The PDK used here is ASAP7 with modified .lib files: the timing, capacitance and power values were changed, while the .lef, .gds and wire RC files are unchanged. All results below are for the modified .lib, and differ from what the original PDK gives.

## config.mk

```make
export PLATFORM = asap7
export DESIGN_NAME = speed_tick_gen
export DESIGN_NICKNAME = d
export VERILOG_FILES = /design/src/rtl/speed_tick_gen.sv
export SDC_FILE = /design/constraint.sdc
export NUM_CORES = 1
export LEC_CHECK = 0
export BUFFER_PORTS_ARGS = -buffer_cell BUFx2_ASAP7_75t_R
export CORE_MARGIN = 2
export CORE_UTILIZATION = 49
export CORNER = TC
export DETAILED_ROUTE_END_ITERATION = 10
export PLACE_DENSITY = 0.74
export SLEW_MARGIN = 40
export SYNTH_ARGS = -nofsm -noshare
export SYNTH_HDL_FRONTEND = slang
export SYNTH_SLANG_ARGS = --single-unit
export TC_NLDM_LIB_FILES = /design/modified/asap7sc7p5t_AO_RVT_TT_nldm_211120.lib /design/modified/asap7sc7p5t_INVBUF_RVT_TT_nldm_220122.lib /design/modified/asap7sc7p5t_OA_RVT_TT_nldm_211120.lib /design/modified/asap7sc7p5t_SIMPLE_RVT_TT_nldm_211120.lib /design/modified/asap7sc7p5t_SEQ_RVT_TT_nldm_220123.lib
```

## constraint.sdc

```tcl
# times in ps, capacitances in fF
create_clock -name CLOCK_50 -period 410 [get_ports CLOCK_50]
set_clock_uncertainty 20 [all_clocks]
set_input_delay 20.5 -clock CLOCK_50 [delete_from_list [all_inputs] [get_ports CLOCK_50]]
set_output_delay 20.5 -clock CLOCK_50 [all_outputs]
set_load 2 [all_outputs]
```

## src/rtl/speed_tick_gen.sv

```systemverilog
// Periodic tick generator with selectable speed levels: period halves per level.
// Direct mode jumps straight to the requested level; ramp mode steps one level per tick.
module speed_tick_gen #(
    parameter int SEL_W       = 2,
    parameter int CNT_W       = 26,
    parameter int BASE_PERIOD = 50_000_000,
    parameter int RAMP_EN     = 0
) (
    input  logic             CLOCK_50,
    input  logic             resetn,
    input  logic [SEL_W-1:0] SW,
    input  logic             pause,
    output logic [SEL_W-1:0] speed,
    output logic             tick,
    output logic [CNT_W-1:0] count
);

    localparam int N = 2 ** SEL_W;

    logic [SEL_W-1:0] sync_meta;
    logic [SEL_W-1:0] req;
    logic [CNT_W-1:0] last_count [N];
    logic [SEL_W-1:0] speed_next;
    logic             wrap;

    // Terminal count per level, P(L)-1, fixed at elaboration time.
    for (genvar gi = 0; gi < N; gi++) begin : g_period
        localparam logic [CNT_W-1:0] PERIOD = CNT_W'(BASE_PERIOD >> gi);
        assign last_count[gi] = PERIOD - CNT_W'(1);
    end

    always_comb begin
        wrap       = 1'b0;
        speed_next = speed;
        if (RAMP_EN == 0) begin
            // Judging against the requested level cuts a long interval short when speeding up.
            wrap       = (count >= last_count[req]);
            speed_next = req;
        end else begin
            wrap = (count == last_count[speed]);
            if (wrap) begin
                if (req > speed)
                    speed_next = speed + 1'b1;
                else if (req < speed)
                    speed_next = speed - 1'b1;
            end
        end
    end

    always_ff @(posedge CLOCK_50 or negedge resetn) begin
        if (!resetn) begin
            sync_meta <= '0;
            req       <= '0;
            speed     <= '0;
            tick      <= 1'b0;
            count     <= '0;
        end else begin
            sync_meta <= SW;
            req       <= sync_meta;
            if (pause) begin
                tick <= 1'b0;
            end else begin
                speed <= speed_next;
                tick  <= wrap;
                count <= wrap ? '0 : count + 1'b1;
            end
        end
    end

endmodule

```

## asap7_excerpts/config.mk

```make
# Excerpt of asap7/config.mk
# A value set with ?= is a default, which the design's own settings replace.
export DONT_USE_CELLS          = *x1p*_ASAP7* *xp*_ASAP7*
export DONT_USE_CELLS          += SDF* ICG*
export IO_PLACER_H             ?= M4
export IO_PLACER_V             ?= M5
export MIN_ROUTING_LAYER       ?= M2
export MIN_CLK_ROUTING_LAYER   ?= M4
export MAX_ROUTING_LAYER       ?= M7
```

## asap7_excerpts/tech.lef

```lef
# Excerpt of asap7/lef/asap7_tech_1x_201209.lef
LAYER M1
  TYPE ROUTING ;
  DIRECTION VERTICAL ;
  PITCH 0.036 ;
  WIDTH 0.018 ;
END M1
LAYER M2
  TYPE ROUTING ;
  DIRECTION HORIZONTAL ;
  WIDTH 0.018 ;
  PITCH 0.045 0.036 ;
END M2
LAYER M3
  TYPE ROUTING ;
  DIRECTION VERTICAL ;
  PITCH 0.036 ;
  WIDTH 0.018 ;
END M3
LAYER M4
  TYPE ROUTING ;
  DIRECTION HORIZONTAL ;
  PITCH 0.048 ;
  WIDTH 0.024 ;
END M4
LAYER M5
  TYPE ROUTING ;
  DIRECTION VERTICAL ;
  PITCH 0.048 ;
  WIDTH 0.024 ;
END M5
LAYER M6
  TYPE ROUTING ;
  DIRECTION HORIZONTAL ;
  PITCH 0.064 ;
  WIDTH 0.032 ;
END M6
LAYER M7
  TYPE ROUTING ;
  DIRECTION VERTICAL ;
  PITCH 0.064 ;
  WIDTH 0.032 ;
  TYPE ROUTING ;
  DIRECTION VERTICAL ;
END M7
# Excerpt of asap7/lef/asap7sc7p5t_28_R_1x_220121a.lef
SITE asap7sc7p5t
  CLASS CORE ;
  SIZE 0.054 BY 0.270 ;
END asap7sc7p5t
```

## asap7_excerpts/setRC.tcl

```tcl
# Excerpt of asap7/setRC.tcl
# Resistance in kohm and capacitance in fF, per um of wire. Final timing uses extracted values instead.
set_layer_rc -layer M2 -resistance 4.62311E-02 -capacitance 1.84542E-01
set_layer_rc -layer M3 -resistance 3.63251E-02 -capacitance 1.53955E-01
set_layer_rc -layer M4 -resistance 2.03083E-02 -capacitance 1.89434E-01
set_layer_rc -layer M5 -resistance 1.93005E-02 -capacitance 1.71593E-01
set_layer_rc -layer M6 -resistance 1.18619E-02 -capacitance 1.76146E-01
set_layer_rc -layer M7 -resistance 1.25311E-02 -capacitance 1.47030E-01
set_wire_rc -signal -resistance 3.23151E-02 -capacitance 1.73323E-01
set_wire_rc -clock -resistance 5.13971E-02 -capacitance 1.44549E-01
```

## asap7_excerpts/modified/cells.lib

```liberty
/* modified .lib: these are not the original PDK's values */
/* Excerpt of the modified library that the flow read. It holds, for a selection of cell families,
   the type with the most instances after synthesis of the first run. Some cells of the worst setup
   path after synthesis of the first run are included. Some of that path's arcs have their delay
   table, with only the index points near the path's slews and loads. Where several tables fit an
   arc's edges, the slowest sets its delay; tables that set no delay on this path are left out. The
   other tables are samples, cut to their first index points. All files have the units and
   conditions of the first. Everything else is left out. */
/* /design/modified/asap7sc7p5t_AO_RVT_TT_nldm_211120.lib (modified) */
library (asap7sc7p5t_AO_RVT_TT_nldm_211120) {
  delay_model : table_lookup;
  capacitive_load_unit (1,ff);
  leakage_power_unit : "1pW";
  time_unit : "1ps";
  voltage_unit : "1V";
  nom_voltage : 0.7;
  lu_table_template (delay_template_7x7_x1) {
    variable_1 : input_net_transition;
    variable_2 : total_output_net_capacitance;
  }
  cell (AO21x1_ASAP7_75t_R) {
    area : 0.08748;
    leakage_power () {
      value : 58.2398;
    }
    pin (Y) {
      direction : output;
      function : "(A1 * A2) + (B)";
      timing () {
        related_pin : "A1";
        timing_sense : positive_unate;
        timing_type : combinational;
        cell_rise (delay_template_7x7_x1) {
          index_1 ("5, 10");
          index_2 ("0.72, 1.44, 2.88");
          values ( \
            "16.8285, 20.1315, 26.1334", \
            "17.9467, 21.2481, 27.2445" \
          );
        }
      }
    }
    pin (A1) {
      direction : input;
      capacitance : 0.45038;
      rise_capacitance : 0.45038;
      fall_capacitance : 0.443458;
    }
    pin (A2) {
      direction : input;
      capacitance : 0.461716;
      rise_capacitance : 0.461716;
      fall_capacitance : 0.461384;
    }
    pin (B) {
      direction : input;
      capacitance : 0.462297;
      rise_capacitance : 0.457253;
      fall_capacitance : 0.462297;
    }
  }
}
/* /design/modified/asap7sc7p5t_INVBUF_RVT_TT_nldm_220122.lib (modified) */
library (asap7sc7p5t_INVBUF_RVT_TT_nldm_211120) {
  lu_table_template (delay_template_7x7_x1) {
    variable_1 : input_net_transition;
    variable_2 : total_output_net_capacitance;
  }
  cell (BUFx2_ASAP7_75t_R) {
    area : 0.0729;
    leakage_power () {
      value : 99.591;
    }
    pin (Y) {
      direction : output;
      function : "A";
    }
    pin (A) {
      direction : input;
      capacitance : 0.42208;
      rise_capacitance : 0.42208;
      fall_capacitance : 0.422042;
    }
  }
  cell (BUFx6f_ASAP7_75t_R) {
    area : 0.1458;
    pin (Y) {
      direction : output;
      function : "A";
      timing () {
        related_pin : "A";
        timing_sense : positive_unate;
        timing_type : combinational;
        cell_fall (delay_template_7x7_x1) {
          index_1 ("20, 40");
          index_2 ("2.88, 5.76, 11.52");
          values ( \
            "25.9377, 28.6443, 33.241", \
            "33.2739, 36.1148, 40.8712" \
          );
        }
      }
    }
    pin (A) {
      direction : input;
      capacitance : 0.950267;
      rise_capacitance : 0.949335;
      fall_capacitance : 0.950267;
    }
  }
  cell (INVx1_ASAP7_75t_R) {
    area : 0.04374;
    leakage_power () {
      value : 19.9519;
    }
    pin (Y) {
      direction : output;
      function : "!A";
      timing () {
        related_pin : "A";
        timing_sense : negative_unate;
        timing_type : combinational;
        cell_rise (delay_template_7x7_x1) {
          index_1 ("5, 10, 20");
          index_2 ("0.72, 1.44");
          values ( \
            "12.5019, 17.8127", \
            "15.7458, 21.0248", \
            "20.9837, 27.6362" \
          );
        }
      }
    }
    pin (A) {
      direction : input;
      capacitance : 0.458747;
      rise_capacitance : 0.458747;
      fall_capacitance : 0.458539;
    }
  }
}
/* /design/modified/asap7sc7p5t_OA_RVT_TT_nldm_211120.lib (modified) */
library (asap7sc7p5t_OA_RVT_TT_nldm_211120) {
  lu_table_template (delay_template_7x7_x1) {
    variable_1 : input_net_transition;
    variable_2 : total_output_net_capacitance;
  }
  cell (OA21x2_ASAP7_75t_R) {
    area : 0.10206;
    leakage_power () {
      value : 83.5763;
    }
    pin (Y) {
      direction : output;
      function : "(A1 * B) + (A2 * B)";
      timing () {
        related_pin : "A1";
        timing_sense : positive_unate;
        timing_type : combinational;
        cell_rise (delay_template_7x7_x1) {
          index_1 ("5, 10, 20");
          index_2 ("1.44, 2.88, 5.76");
          values ( \
            "27.7661, 32.6208, 41.0469", \
            "29.7681, 34.6195, 43.0352", \
            "34.1257, 38.9034, 47.3339" \
          );
        }
      }
    }
    pin (A1) {
      direction : input;
      capacitance : 0.432654;
      rise_capacitance : 0.426773;
      fall_capacitance : 0.432654;
    }
    pin (A2) {
      direction : input;
      capacitance : 0.456215;
      rise_capacitance : 0.455461;
      fall_capacitance : 0.456215;
    }
    pin (B) {
      direction : input;
      capacitance : 0.44667;
      rise_capacitance : 0.44667;
      fall_capacitance : 0.440787;
    }
  }
}
/* /design/modified/asap7sc7p5t_SIMPLE_RVT_TT_nldm_211120.lib (modified) */
library (asap7sc7p5t_SIMPLE_RVT_TT_nldm_211120) {
  lu_table_template (delay_template_7x7_x1) {
    variable_1 : input_net_transition;
    variable_2 : total_output_net_capacitance;
  }
  power_lut_template (power_template_7x7_x1) {
    variable_1 : input_transition_time;
    variable_2 : total_output_net_capacitance;
  }
  cell (AND2x4_ASAP7_75t_R) {
    area : 0.1458;
    pin (Y) {
      direction : output;
      function : "(A * B)";
      timing () {
        related_pin : "B";
        timing_sense : positive_unate;
        timing_type : combinational;
        cell_rise (delay_template_7x7_x1) {
          index_1 ("10, 20, 40");
          index_2 ("2.88, 5.76");
          values ( \
            "38.3399, 45.1423", \
            "44.4165, 51.2016", \
            "53.7179, 60.6729" \
          );
        }
      }
    }
    pin (A) {
      direction : input;
      capacitance : 0.777343;
      rise_capacitance : 0.777343;
      fall_capacitance : 0.760106;
    }
    pin (B) {
      direction : input;
      capacitance : 0.749677;
      rise_capacitance : 0.748942;
      fall_capacitance : 0.749677;
    }
  }
  cell (AND3x1_ASAP7_75t_R) {
    area : 0.08748;
    leakage_power () {
      value : 62.4712;
    }
    pin (Y) {
      direction : output;
      function : "(A * B * C)";
      internal_power () {
        related_pin : "C";
        rise_power (power_template_7x7_x1) {
          index_1 ("5, 10, 20");
          index_2 ("0.72, 1.44");
          values ( \
            "0.120187, 0.12543", \
            "0.116235, 0.121238", \
            "0.110408, 0.114947" \
          );
        }
      }
    }
    pin (A) {
      direction : input;
      capacitance : 0.448214;
      rise_capacitance : 0.447718;
      fall_capacitance : 0.448214;
    }
    pin (B) {
      direction : input;
      capacitance : 0.420291;
      rise_capacitance : 0.420291;
      fall_capacitance : 0.411237;
    }
    pin (C) {
      direction : input;
      capacitance : 0.41974;
      rise_capacitance : 0.41974;
      fall_capacitance : 0.409851;
    }
  }
  cell (NAND2x1_ASAP7_75t_R) {
    area : 0.08748;
    leakage_power () {
      value : 55.6537;
    }
    pin (Y) {
      direction : output;
      function : "(!A) + (!B)";
      timing () {
        related_pin : "A";
        timing_sense : negative_unate;
        timing_type : combinational;
        cell_rise (delay_template_7x7_x1) {
          index_1 ("5, 10, 20");
          index_2 ("0.72, 1.44");
          values ( \
            "17.7448, 22.8136", \
            "20.6782, 25.9133", \
            "26.9337, 32.0702" \
          );
        }
      }
    }
    pin (A) {
      direction : input;
      capacitance : 0.821852;
      rise_capacitance : 0.821852;
      fall_capacitance : 0.791796;
    }
    pin (B) {
      direction : input;
      capacitance : 0.821975;
      rise_capacitance : 0.82074;
      fall_capacitance : 0.821975;
    }
  }
  cell (NOR2x1_ASAP7_75t_R) {
    area : 0.08748;
    leakage_power () {
      value : 61.5471;
    }
    pin (Y) {
      direction : output;
      function : "(!A * !B)";
      timing () {
        related_pin : "A";
        timing_sense : negative_unate;
        timing_type : combinational;
        cell_rise (delay_template_7x7_x1) {
          index_1 ("5, 10");
          index_2 ("0.72, 1.44, 2.88");
          values ( \
            "11.6802, 15.211, 22.1669", \
            "13.5724, 17.1312, 24.1233" \
          );
        }
      }
    }
    pin (A) {
      direction : input;
      capacitance : 0.931265;
      rise_capacitance : 0.896281;
      fall_capacitance : 0.931265;
    }
    pin (B) {
      direction : input;
      capacitance : 0.945977;
      rise_capacitance : 0.945977;
      fall_capacitance : 0.94368;
    }
  }
  cell (OR3x1_ASAP7_75t_R) {
    area : 0.08748;
    leakage_power () {
      value : 66.187;
    }
    pin (Y) {
      direction : output;
      function : "(A) + (B) + (C)";
      timing () {
        related_pin : "A";
        timing_sense : positive_unate;
        timing_type : combinational;
        cell_fall (delay_template_7x7_x1) {
          index_1 ("20, 40");
          index_2 ("1.44, 2.88");
          values ( \
            "36.8996, 43.4639", \
            "43.0638, 49.699" \
          );
        }
      }
      internal_power () {
        related_pin : "C";
        rise_power (power_template_7x7_x1) {
          index_1 ("5, 10, 20");
          index_2 ("0.72, 1.44, 2.88");
          values ( \
            "0.106258, 0.110704, 0.11454", \
            "0.10234, 0.106704, 0.111235", \
            "0.0982627, 0.101674, 0.105403" \
          );
        }
      }
    }
    pin (A) {
      direction : input;
      capacitance : 0.443632;
      rise_capacitance : 0.443632;
      fall_capacitance : 0.442059;
    }
    pin (B) {
      direction : input;
      capacitance : 0.414797;
      rise_capacitance : 0.406307;
      fall_capacitance : 0.414797;
    }
    pin (C) {
      direction : input;
      capacitance : 0.415011;
      rise_capacitance : 0.40573;
      fall_capacitance : 0.415011;
    }
  }
  cell (OR3x2_ASAP7_75t_R) {
    area : 0.10206;
    pin (Y) {
      direction : output;
      function : "(A) + (B) + (C)";
      timing () {
        related_pin : "B";
        timing_sense : positive_unate;
        timing_type : combinational;
        cell_fall (delay_template_7x7_x1) {
          index_1 ("10, 20, 40");
          index_2 ("2.88, 5.76, 11.52");
          values ( \
            "43.9235, 51.2687, 63.5293", \
            "46.5592, 53.9197, 66.1967", \
            "51.9408, 59.2907, 71.507" \
          );
        }
      }
    }
    pin (A) {
      direction : input;
      capacitance : 0.443595;
      rise_capacitance : 0.443595;
      fall_capacitance : 0.443038;
    }
    pin (B) {
      direction : input;
      capacitance : 0.413334;
      rise_capacitance : 0.404806;
      fall_capacitance : 0.413334;
    }
    pin (C) {
      direction : input;
      capacitance : 0.435353;
      rise_capacitance : 0.426671;
      fall_capacitance : 0.435353;
    }
  }
  cell (OR5x1_ASAP7_75t_R) {
    area : 0.11664;
    pin (Y) {
      direction : output;
      function : "(A) + (B) + (C) + (D) + (E)";
      timing () {
        related_pin : "B";
        timing_sense : positive_unate;
        timing_type : combinational;
        cell_fall (delay_template_7x7_x1) {
          index_1 ("10, 20");
          index_2 ("1.44, 2.88, 5.76");
          values ( \
            "50.936, 58.9726, 72.1624", \
            "53.2967, 61.3418, 74.5194" \
          );
        }
      }
    }
    pin (A) {
      direction : input;
      capacitance : 0.387496;
      rise_capacitance : 0.387496;
      fall_capacitance : 0.386473;
    }
    pin (B) {
      direction : input;
      capacitance : 0.35225;
      rise_capacitance : 0.343617;
      fall_capacitance : 0.35225;
    }
    pin (C) {
      direction : input;
      capacitance : 0.351004;
      rise_capacitance : 0.342124;
      fall_capacitance : 0.351004;
    }
    pin (D) {
      direction : input;
      capacitance : 0.351477;
      rise_capacitance : 0.342781;
      fall_capacitance : 0.351477;
    }
    pin (E) {
      direction : input;
      capacitance : 0.379458;
      rise_capacitance : 0.370132;
      fall_capacitance : 0.379458;
    }
  }
  cell (TIEHIx1_ASAP7_75t_R) {
    area : 0.04374;
    leakage_power () {
      value : 0.622551;
    }
    pin (H) {
      direction : output;
      function : "1";
    }
  }
  cell (XNOR2x1_ASAP7_75t_R) {
    area : 0.17496;
    pin (Y) {
      direction : output;
      function : "(A * B) + (!A * !B)";
      timing () {
        related_pin : "B";
        timing_sense : negative_unate;
        timing_type : combinational;
        when : "!A";
        cell_rise (delay_template_7x7_x1) {
          index_1 ("5, 10, 20");
          index_2 ("0.72, 1.44, 2.88");
          values ( \
            "16.3, 20.9899, 30.1241", \
            "18.5195, 23.2296, 32.4017", \
            "22.4969, 27.5289, 36.6969" \
          );
        }
      }
    }
    pin (A) {
      direction : input;
      capacitance : 1.20045;
      rise_capacitance : 1.17422;
      fall_capacitance : 1.20045;
    }
    pin (B) {
      direction : input;
      capacitance : 1.19792;
      rise_capacitance : 1.1893;
      fall_capacitance : 1.19792;
    }
  }
  cell (XNOR2x2_ASAP7_75t_R) {
    area : 0.16038;
    leakage_power () {
      value : 120.634;
    }
    pin (Y) {
      direction : output;
      function : "(A * B) + (!A * !B)";
    }
    pin (A) {
      direction : input;
      capacitance : 0.768397;
      rise_capacitance : 0.76503;
      fall_capacitance : 0.768397;
    }
    pin (B) {
      direction : input;
      capacitance : 0.742875;
      rise_capacitance : 0.742875;
      fall_capacitance : 0.660258;
    }
  }
}
/* /design/modified/asap7sc7p5t_SEQ_RVT_TT_nldm_220123.lib (modified) */
library (asap7sc7p5t_SEQ_RVT_TT_nldm_220123) {
  lu_table_template (delay_template_7x7) {
    variable_1 : input_net_transition;
    variable_2 : total_output_net_capacitance;
  }
  power_lut_template (passive_power_template_7x1) {
    variable_1 : input_transition_time;
  }
  cell (DFFASRHQNx1_ASAP7_75t_R) {
    area : 0.37908;
    leakage_power () {
      value : 219.302;
    }
    pin (QN) {
      direction : output;
      function : "IQN";
      timing () {
        related_pin : "CLK";
        timing_sense : non_unate;
        timing_type : rising_edge;
        cell_fall (delay_template_7x7) {
          index_1 ("5, 10, 20");
          index_2 ("0.72, 1.44");
          values ( \
            "68.5344, 76.1542", \
            "70.7764, 78.4138", \
            "75.1746, 82.8141" \
          );
        }
      }
    }
    pin (CLK) {
      direction : input;
      capacitance : 0.467528;
      rise_capacitance : 0.467528;
      fall_capacitance : 0.465707;
      internal_power () {
        when : "(!D * !RESETN * !SETN * !QN)";
        rise_power (passive_power_template_7x1) {
          index_1 ("5, 10");
          values ( \
            "0.272354, 0.26939" \
          );
        }
      }
    }
    pin (D) {
      direction : input;
      capacitance : 0.567296;
      rise_capacitance : 0.567296;
      fall_capacitance : 0.564343;
    }
    pin (RESETN) {
      direction : input;
      capacitance : 0.747188;
      rise_capacitance : 0.747188;
      fall_capacitance : 0.744697;
    }
    pin (SETN) {
      direction : input;
      capacitance : 1.09024;
      rise_capacitance : 1.08801;
      fall_capacitance : 1.09024;
    }
    ff (IQN,IQNN) {
      clear : "!SETN";
      clocked_on : "CLK";
      next_state : "!D";
      preset : "!RESETN";
    }
  }
}
```

# results with the modified .lib
* The excerpt's cells in the synthesized netlist of the first run *
instances and area
  cell type         number  area (um^2)
  DFFASRHQNx1       33      12.510
  INVx1             33      1.443
  AND3x1            20      1.750
  OR3x1             17      1.487
  NAND2x1           16      1.400
  AO21x1            15      1.312
  BUFx2             8       0.583
  OR5x1             7       0.816
  OA21x2            7       0.714
  XNOR2x2           5       0.802
  NOR2x1            3       0.262
  XNOR2x1           2       0.350
  AND2x4            1       0.146
  BUFx6f            1       0.146
  OR3x2             1       0.102
  TIEHIx1           1       0.044
  other types (11)  52      5.176
  total             222     29.043

* Worst setup path after synthesis of the first run, arc by arc *
Ideal clock, no wire load.

launch
  kind = register to register
  clock arrival at the launching flip-flop = 0.0 ps

arcs
  cell type    timing arc  edge in and out  input transition (ps)  fanout  output load (fF)  cell delay (ps)
  DFFASRHQNx1  CLK->QN     rise->fall       0.0                    1       0.95              68.7
  BUFx6f       A->Y        fall->fall       30.5                   7       3.41              30.3
  OR5x1        B->Y        fall->fall       11.3                   4       2.04              54.6
  OR3x2        B->Y        fall->fall       28.8                   7       3.27              49.9
  OR3x1        A->Y        fall->fall       24.0                   5       2.61              43.5
  OR5x1        E->Y        fall->fall       27.1                   3       1.62              61.1
  OR2x2        B->Y        fall->fall       25.9                   3       2.07              33.9
  XNOR2x1      B->Y        fall->rise       15.7                   1       0.75              21.0
  AND2x4       B->Y        rise->rise       31.6                   1       0.57              44.3

end of the path
  arrival time = 407.3 ps
  data required time = 360.2 ps
  setup slack = -47.1 ps

# results with the modified .lib
==> metrics.md, run 1 <==
| Metric | Value |
|---|---|
| Later-pin clock latency in the skew report | 62 ps |
| CP Capture Type | register |
| Tightest Hold Check Type | in2reg |
| Clock-pin slew on the worst setup and hold paths | 39 ps |
| Compound-cell area share of the yosys netlist | 0.1360 |
| Post-Syn Area | 29.04 um^2 |
| Sequential power share | 0.340 |
| Hold depth | 4 |
| Sink Count | 33 |
| HPWL Detailed | 475.9 um |
| Gate Count Post-Synth | 222 |
| Die area | 136.8 um^2 |
| Outcome | finished with violations |
| Distinct cells, synth | 27 |
| Pwr Total | 0.2877 mW |
| Max Root-Sink Buffers | 2 |
| # DRC | 0 |
| Max_cap viols | 0 |
| Final WL | 655 um |
| M2 Wirelength | 234 um |
| Comb pwr share | 0.454 |
| Max Slew Vio Count | 0 |
| Crit path launch type | register |
| Row Count | 27 |
| Worst path required time | 451 ps |
| Critical-path top delay cell | DFFASRHQNx1 |
| Clock power share | 0.206 |
| Internal | 0.1928 mW |
| CTS tree | built |
| Xor/xnor share of the synthesized area | 0.03966 |
| Setup ws final | -35.02 ps |
| Routed length on M3 | 330 um |
| Critical path type | reg2reg |
| R2R depth | 9 |
| # IOs | 34 |
| Crit path DAT | 486 ps |
| Share of cells above drive strength 1 | 0.4448 |
| GPL Wtd Cong | 0.5878 |
| GRT Total Usage | 0.05954 |
| Largest family of logic cells by synthesized area | simple AND/OR/NAND/NOR gates |
| Critical path cell sequence | BUFx6f -> XNOR2x1 -> OR5x1 -> AND3x1 -> OR4x1 -> AO21x2 -> BUFx6f -> OA211x2 -> AO21x1 |
| Die W | 11.70 um |
| Routed vias | 2,492 |
| Synthesized flop and latch total | 33 |
| CTS root buffer | BUFx2 |
| Final worst-path cycle share | 1.085 |
| Hold Vio Cnt, Final | 0 |
| RR Startpoint | req[1] |
| Adder-cell share of the synthesized area | 0 |
| Pwr dens | 7032 nW/um^2 |
| Largest fanout on the critical path | 6 |
| DR iter-0 viols | 66 |
| Largest net degree at the start of global routing | 34 |
| H-tree Lvls | 2 |
| Syn avg cell area | 0.1308 um^2 |
| Area contributors post-synth | DFFASRHQNx1, AND3x1, OR3x1 |
| Die height | 11.70 um |
| Syn. warnings | 1 |
| Pleak | 23.71 nW |
| Sum of negative setup slack | -523.5 ps |
| Hold Crit Start | pause |
| Final Setup Violations | 27 |
| First-pass iteration count of the detailed router | 4 |
| Starting Density | 0.5232 |
| R2R Setup Slk | -35 ps |
| Core area | 55.51 um^2 |
| Switching portion of total power | 0.3296 |
| Net Switching | 0.09482 mW |
| Placed cell area | 38.14 um^2 |
| Num CTS Buffers | 5 |
| Max VDD drop | 2.001 mV |
| Tmin final | 445.0 ps |
| RSZ-0062 raised after global routing | true |
| Post-DRT Antenna Nets | 0 |
| Design Area, Final | 40.91 um^2 |
| Slew Limit Headroom | 0.4621 |
| Sequential area share after synthesis | 0.4307 |
| M4 wire len | 71 um |
| Yosys top cell area share | 0.4307 |
| FMAX | 2.247 GHz |
| Total Nets Final | 357 |
| CP dominant cell by count | BUFx6f |
| Diodes inserted | 0 |
| Worst R2R End | count[1] |
| Syn-to-layout area delta | 40.87% |
| First-pass GRT wire length | 1.067 mm |
| Hold_ws | 5.242 ps |
| Worst Max-Slew Pin Slew | 172.1 ps |
| Vias in the first global route | 2,304 |
| IO buf count | 33 |
| Post-synth top area cell | DFFASRHQNx1 |
| Wirelength per Cell | 1.609 um |
| Largest stage delay on the critical path | 96 ps |
| Failing checks | negative setup slack |
| Vias per cell | 6.123 |
| Simple-gate share of the synthesized area | 0.2952 |
| Hold endpoint | count[1] |
| Gr ovfl total | 0 |
[power by group through the flow]
stage	sequential [mW]	combinational (mW)	clock [mW]
after floorplan	0.103	0.0830	0
after global placement	0.101	0.122	0
after detailed placement	0.101	0.123	0
after CTS	0.0976	0.131	0.0598
after global routing	0.0986	0.137	0.0622
final	0.0977	0.131	0.0593
[synth_stat cells]
| master | count |
|---|---|
| AND2x2 | 8 |
| AND2x4 | 1 |
| AND3x1 | 20 |
| AND4x1 | 3 |
| AO21x1 | 15 |
| AO221x1 | 2 |
| AO32x1 | 3 |
| AOI21x1 | 1 |
| BUFx2 | 8 |
| BUFx3 | 6 |
| BUFx6f | 1 |
| DFFASRHQNx1 | 33 |
| INVx1 | 33 |
| INVx2 | 2 |
| NAND2x1 | 16 |
| NOR2x1 | 3 |
| OA211x2 | 5 |
| OA21x2 | 7 |
| OAI21x1 | 5 |
| OR2x2 | 9 |
| OR3x1 | 17 |
| OR3x2 | 1 |
| OR4x1 | 8 |
| OR5x1 | 7 |
| TIEHIx1 | 1 |
| XNOR2x1 | 2 |
| XNOR2x2 | 5 |
[area by class of cell]
type | count | area (um^2)
multi-input cells | 141 | 14.42
flip-flops and latches | 33 | 12.51
repair buffers | 103 | 8.646
clock buffers | 7 | 0.6561
inverters | 35 | 1.589
clock inverters | 1 | 0.07290
tie cells | 33 | 1.443
well taps | 54 | 1.575
fillers | 330 | 14.59
[kinds of logic after synthesis]
logic type,Yosys count
XOR/XNOR,7
flip-flops,33
AO/OA/AOI/OAI,38
buffers and inverters,50
other,1
AND/OR/NAND/NOR,93
[per-stage QoR]
stage	util	cells	setup slack, ps
after detailed placement	0.6872	378	-58.65
after floorplan	-	254	-36.36
after global routing	0.7371	407	-44.93
after global placement	0.6872	378	-50.40
after CTS	0.7347	407	-30.03
final	0.7371	407	-35.02
[sequential cells by signal (all words and copies together) (netlist names)]
register	count
count	26
req	2
speed	2
sync_meta	2
tick	1
[layer usage]
layer	vias to the layer above	global-route usage	part of all wire
M6	0	0	0
M1	979	-	-
M3	149	0.1257	0.50
M2	1340	0.1250	0.36
M5	0	0.01439	0.029
M4	24	0.02306	0.11
M7	-	0	0
[worst max-delay path by stage]
stage,start,endpoint,cells after the start
6_report,req[1],count[1],9
5_1_grt,req[1],count[1],9
4_1_cts,req[1],count[1],9
3_5_place_dp,req[0],count[15],7
3_3_place_gp,req[0],count[15],7
2_1_floorplan,count[1],count[24],8
[critical path, delay by kind of cell, from the launching register on]
family	cells	cell delay, ps
AND/OR/NAND/NOR	3	131
flip-flops	1	96
AO/OA/AOI/OAI	3	100
buffers and inverters	2	61
XOR/XNOR	1	33
[repair_timing]
action | CTS | global route
hold buffers | 12 | 0
cloned | 3 | 0
hold endpoints to repair | 41 | 0
setup buffers | 6 | 0
pin swaps | 32 | 12
setup endpoints to repair | 25 | 27
resized for setup | 8 | 3
[layout by cell type, fill, tap and decap left out, drive strengths merged]
master / instances
XNOR2: 7
AND4: 3
OR3: 18
NOR2: 3
AO32: 3
AO221: 2
TIEHI: 33
OAI21: 5
AND3: 20
BUF: 110
NAND2: 16
OA21: 7
AOI21: 1
INV: 36
OR2: 9
AO21: 18
OR5: 7
AND2: 9
DFFASRHQN: 33
OR4: 8
OA211: 5
Power figures use the tool's default switching activity.
==> inputs of run 2 (changes only) <==
PLACE_DENSITY = 0.72   (was 0.74)
SETUP_SLACK_MARGIN = 5.0   (was default)
clock period = 450 ps   (was 410 ps; I/O delays follow)
# results with the modified .lib
==> run 2 against run 1 <==
Effect of this change: the flow still finishes with violations (negative setup slack); worst hold slack got worse by 3.2 ps; maximum frequency decreased by 1.1%; sequential share of layout area increased by 1.1 points; critical path type unchanged; largest power group unchanged; highest routed layer unchanged.
==> metrics.md, run 2 (synthesis results as in run 1) <==
| Metric | Value |
|---|---|
| Final worst-path cycle share | 1.000 (-0.08503) |
| Final Setup Violations | 1 (-96%) |
| Later-pin clock latency in the skew report | 63 ps (about the same) |
| Routed length on M3 | 327 um (-0.91%) |
| Row Count | 27 (unchanged) |
| Max Root-Sink Buffers | 2 (unchanged) |
| Worst Max-Slew Pin Slew | 82.61 ps (-89.51 ps) |
| Tmin final | 450.2 ps (+5.154 ps) |
| Design Area, Final | 39.51 um^2 (-3.4%) |
| Share of cells above drive strength 1 | 0.4012 (-0.04356) |
| CP Capture Type | register |
| Post-Layout Cell Count | 388 (-4.7%) |
| Failing checks | negative setup slack |
| Vias per cell | 6.075 (-0.79%) |
| Fillers | 315 (-4.5%) |
| IO buf count | 33 (unchanged) |
| Pleak | 21.74 nW (-8.3%) |
| GPL Wtd Cong | 0.5924 (+0.78%) |
| Hold Vio Cnt, Final | 0 (unchanged) |
| Slew Limit Headroom | 0.7418 (+0.2797) |
| Worst path required time | 488 ps (+37 ps) |
| Max Slew Vio Count | 0 (unchanged) |
| CTS root buffer | BUFx2 |
| First-pass iteration count of the detailed router | 4 (unchanged) |
| # DRC | 0 (unchanged) |
| Sink Count | 33 (unchanged) |
| Num CTS Buffers | 5 (unchanged) |
| H-tree Lvls | 2 (unchanged) |
| Max FFs per register | 26 (unchanged) |
| Utilization after layout | 0.7118 (-0.02522) |
| HPWL Detailed | 462.9 um (-2.7%) |
| DR iter-0 viols | 92 (+39%) |
| Max VDD drop | 1.834 mV (-8.4%) |
| Starting Density | 0.5232 (unchanged) |
| M4 wire len | 62 um (-13%) |
| Syn-to-layout area delta | 36.05% |
| Vias in the first global route | 2,250 (-2.3%) |
| Commonest non-fill, non-tap cell in the layout | BUFx2 |
| Largest stage delay on the critical path | 102 ps (+6 ps) |
| Critical path cell sequence | BUFx3 -> XNOR2x1 -> OR5x1 -> AND3x1 -> OR4x1 -> AO21x1 -> AO21x2 -> BUFx6f -> AND2x4 |
| Routed vias | 2,357 (-5.4%) |
| # IOs | 34 (unchanged) |
| Outcome | finished with violations |
| Crit path launch type | register |
| FMAX | 2.221 GHz (-1.1%) |
| Die height | 11.70 um (unchanged) |
| GRT Total Usage | 0.05866 (-0.0008770) |
| Setup ws final | -0.1755 ps (+34.85 ps) |
| Largest net degree at the start of global routing | 34 (unchanged) |
| Largest fanout on the critical path | 6 (unchanged) |
| Die area | 136.8 um^2 (unchanged) |
| Most frequent cells in the layout | BUFx2, INVx1, DFFASRHQNx1, TIEHIx1, BUFx3 |
| RSZ-0062 raised after global routing | true |
| CTS tree | built |
| Placed cell area | 35.79 um^2 (-6.2%) |
| Pwr Total | 0.2702 mW (-6.1%) |
| Diodes inserted | 0 (unchanged) |
| Max_cap viols | 0 (unchanged) |
| Reg with most FFs | count |
| First-pass GRT wire length | 1.064 mm (-0.28%) |
| Wirelength per Cell | 1.652 um (+2.7%) |
| Cell total after placement | 354 (-6.3%) |
| Tightest Hold Check Type | in2async |
| Critical path type | reg2reg |
| M2 Wirelength | 231 um (-1.3%) |
| Crit path DAT | 488 ps (+2 ps) |
| Critical-path top delay cell | DFFASRHQNx1 |
| Total Nets Final | 338 (-5.3%) |
| Bufs and invs on worst path | 2 (unchanged) |
| Post-DRT Antenna Nets | 0 (unchanged) |
| Worst path top cell family by delay | simple AND/OR/NAND/NOR gates |
| Final WL | 641 um (-2.1%) |
| Gr ovfl total | 0 (unchanged) |
| Clock-pin slew on the worst setup and hold paths | 39 ps (about the same) |
| Pwr dens | 6838 nW/um^2 (-2.8%) |
| Core area | 55.51 um^2 (unchanged) |
| Die W | 11.70 um (unchanged) |
[run 2: cell types whose count changed in the layout (fill, tap and decap cells not counted), sizes merged]
cell  before  now
AO21      18   15
BUF      110   94
[run 2: through the flow]
stage | hold slack, ps | TNS, ps | setup WS [ps]
2_1_floorplan | -25.22 | 0 | 3.302
3_3_place_gp | 8.539 | -72.95 | -7.701
3_5_place_dp | 8.641 | -221.6 | -12.40
4_1_cts | 1.072 | 0 | 1.577
5_1_grt | 0.6193 | -196.3 | -12.11
6_report | 2.046 | -0.1755 | -0.1755
[run 2: worst min-delay path, stage by stage]
cell and delay [ps]:
BUFx2 16, BUFx2 19, BUFx2 19, BUFx2 19, BUFx2 37
[run 2: power breakdown]
group | leakage [nW] | internal [mW] | switching (mW) | total, mW
sequential | 3.97 | 0.0806 | 0.0114 | 0.0920
clock | 0.931 | 0.0404 | 0.0291 | 0.0695
combinational | 16.8 | 0.0641 | 0.0446 | 0.109
[run 2: cell type report]
class	count	area (um^2)	share of cell area
clock inverters	1	0.04374	0.001107
inverters	35	1.575	0.03985
clock buffers	7	0.9477	0.02399
repair buffers	87	7.377	0.1867
tie cells	33	1.443	0.03653
well taps	54	1.575	0.03985
flip-flops and latches	33	12.51	0.3166
multi-input cells	138	14.04	0.3553
[run 2: worst paths after layout]
| kind | start | endpoint | slack (ps) | cells past startpoint |
|---|---|---|---|---|
| setup / recovery | req[1] | count[21] | -0.2 | 9 |
| hold / removal | resetn | count[17] | 2 | 5 |
| setup reg to reg | req[1] | count[21] | -0.2 | 9 |
| hold reg to reg | sync_meta[0] | req[0] | 47 | 1 |
| max in group asynchronous | resetn | count[7] | 300 | 7 |
| min in group CLOCK_50 | pause | count[2] | 2 | 4 |
[run 2: timing repair]
item                       in CTS  in global routing
hold endpoints to repair       41                  9
resized for setup              12                  2
setup endpoints to repair      25                 25
hold buffers                   12                  1
gates cloned                    2                  0
pin swaps                       9                  5
setup buffers                   9                  0
[run 2: routing by layer]
metal / vias up / GRT usage / share of wire
M2: 1254 / 0.1272 / 0.36
M1: 933 / - / -
M6: 0 / 0 / 0
M7: - / 0 / 0
M5: 0 / 0.01529 / 0.030
M4: 27 / 0.02306 / 0.097
M3: 143 / 0.1192 / 0.51
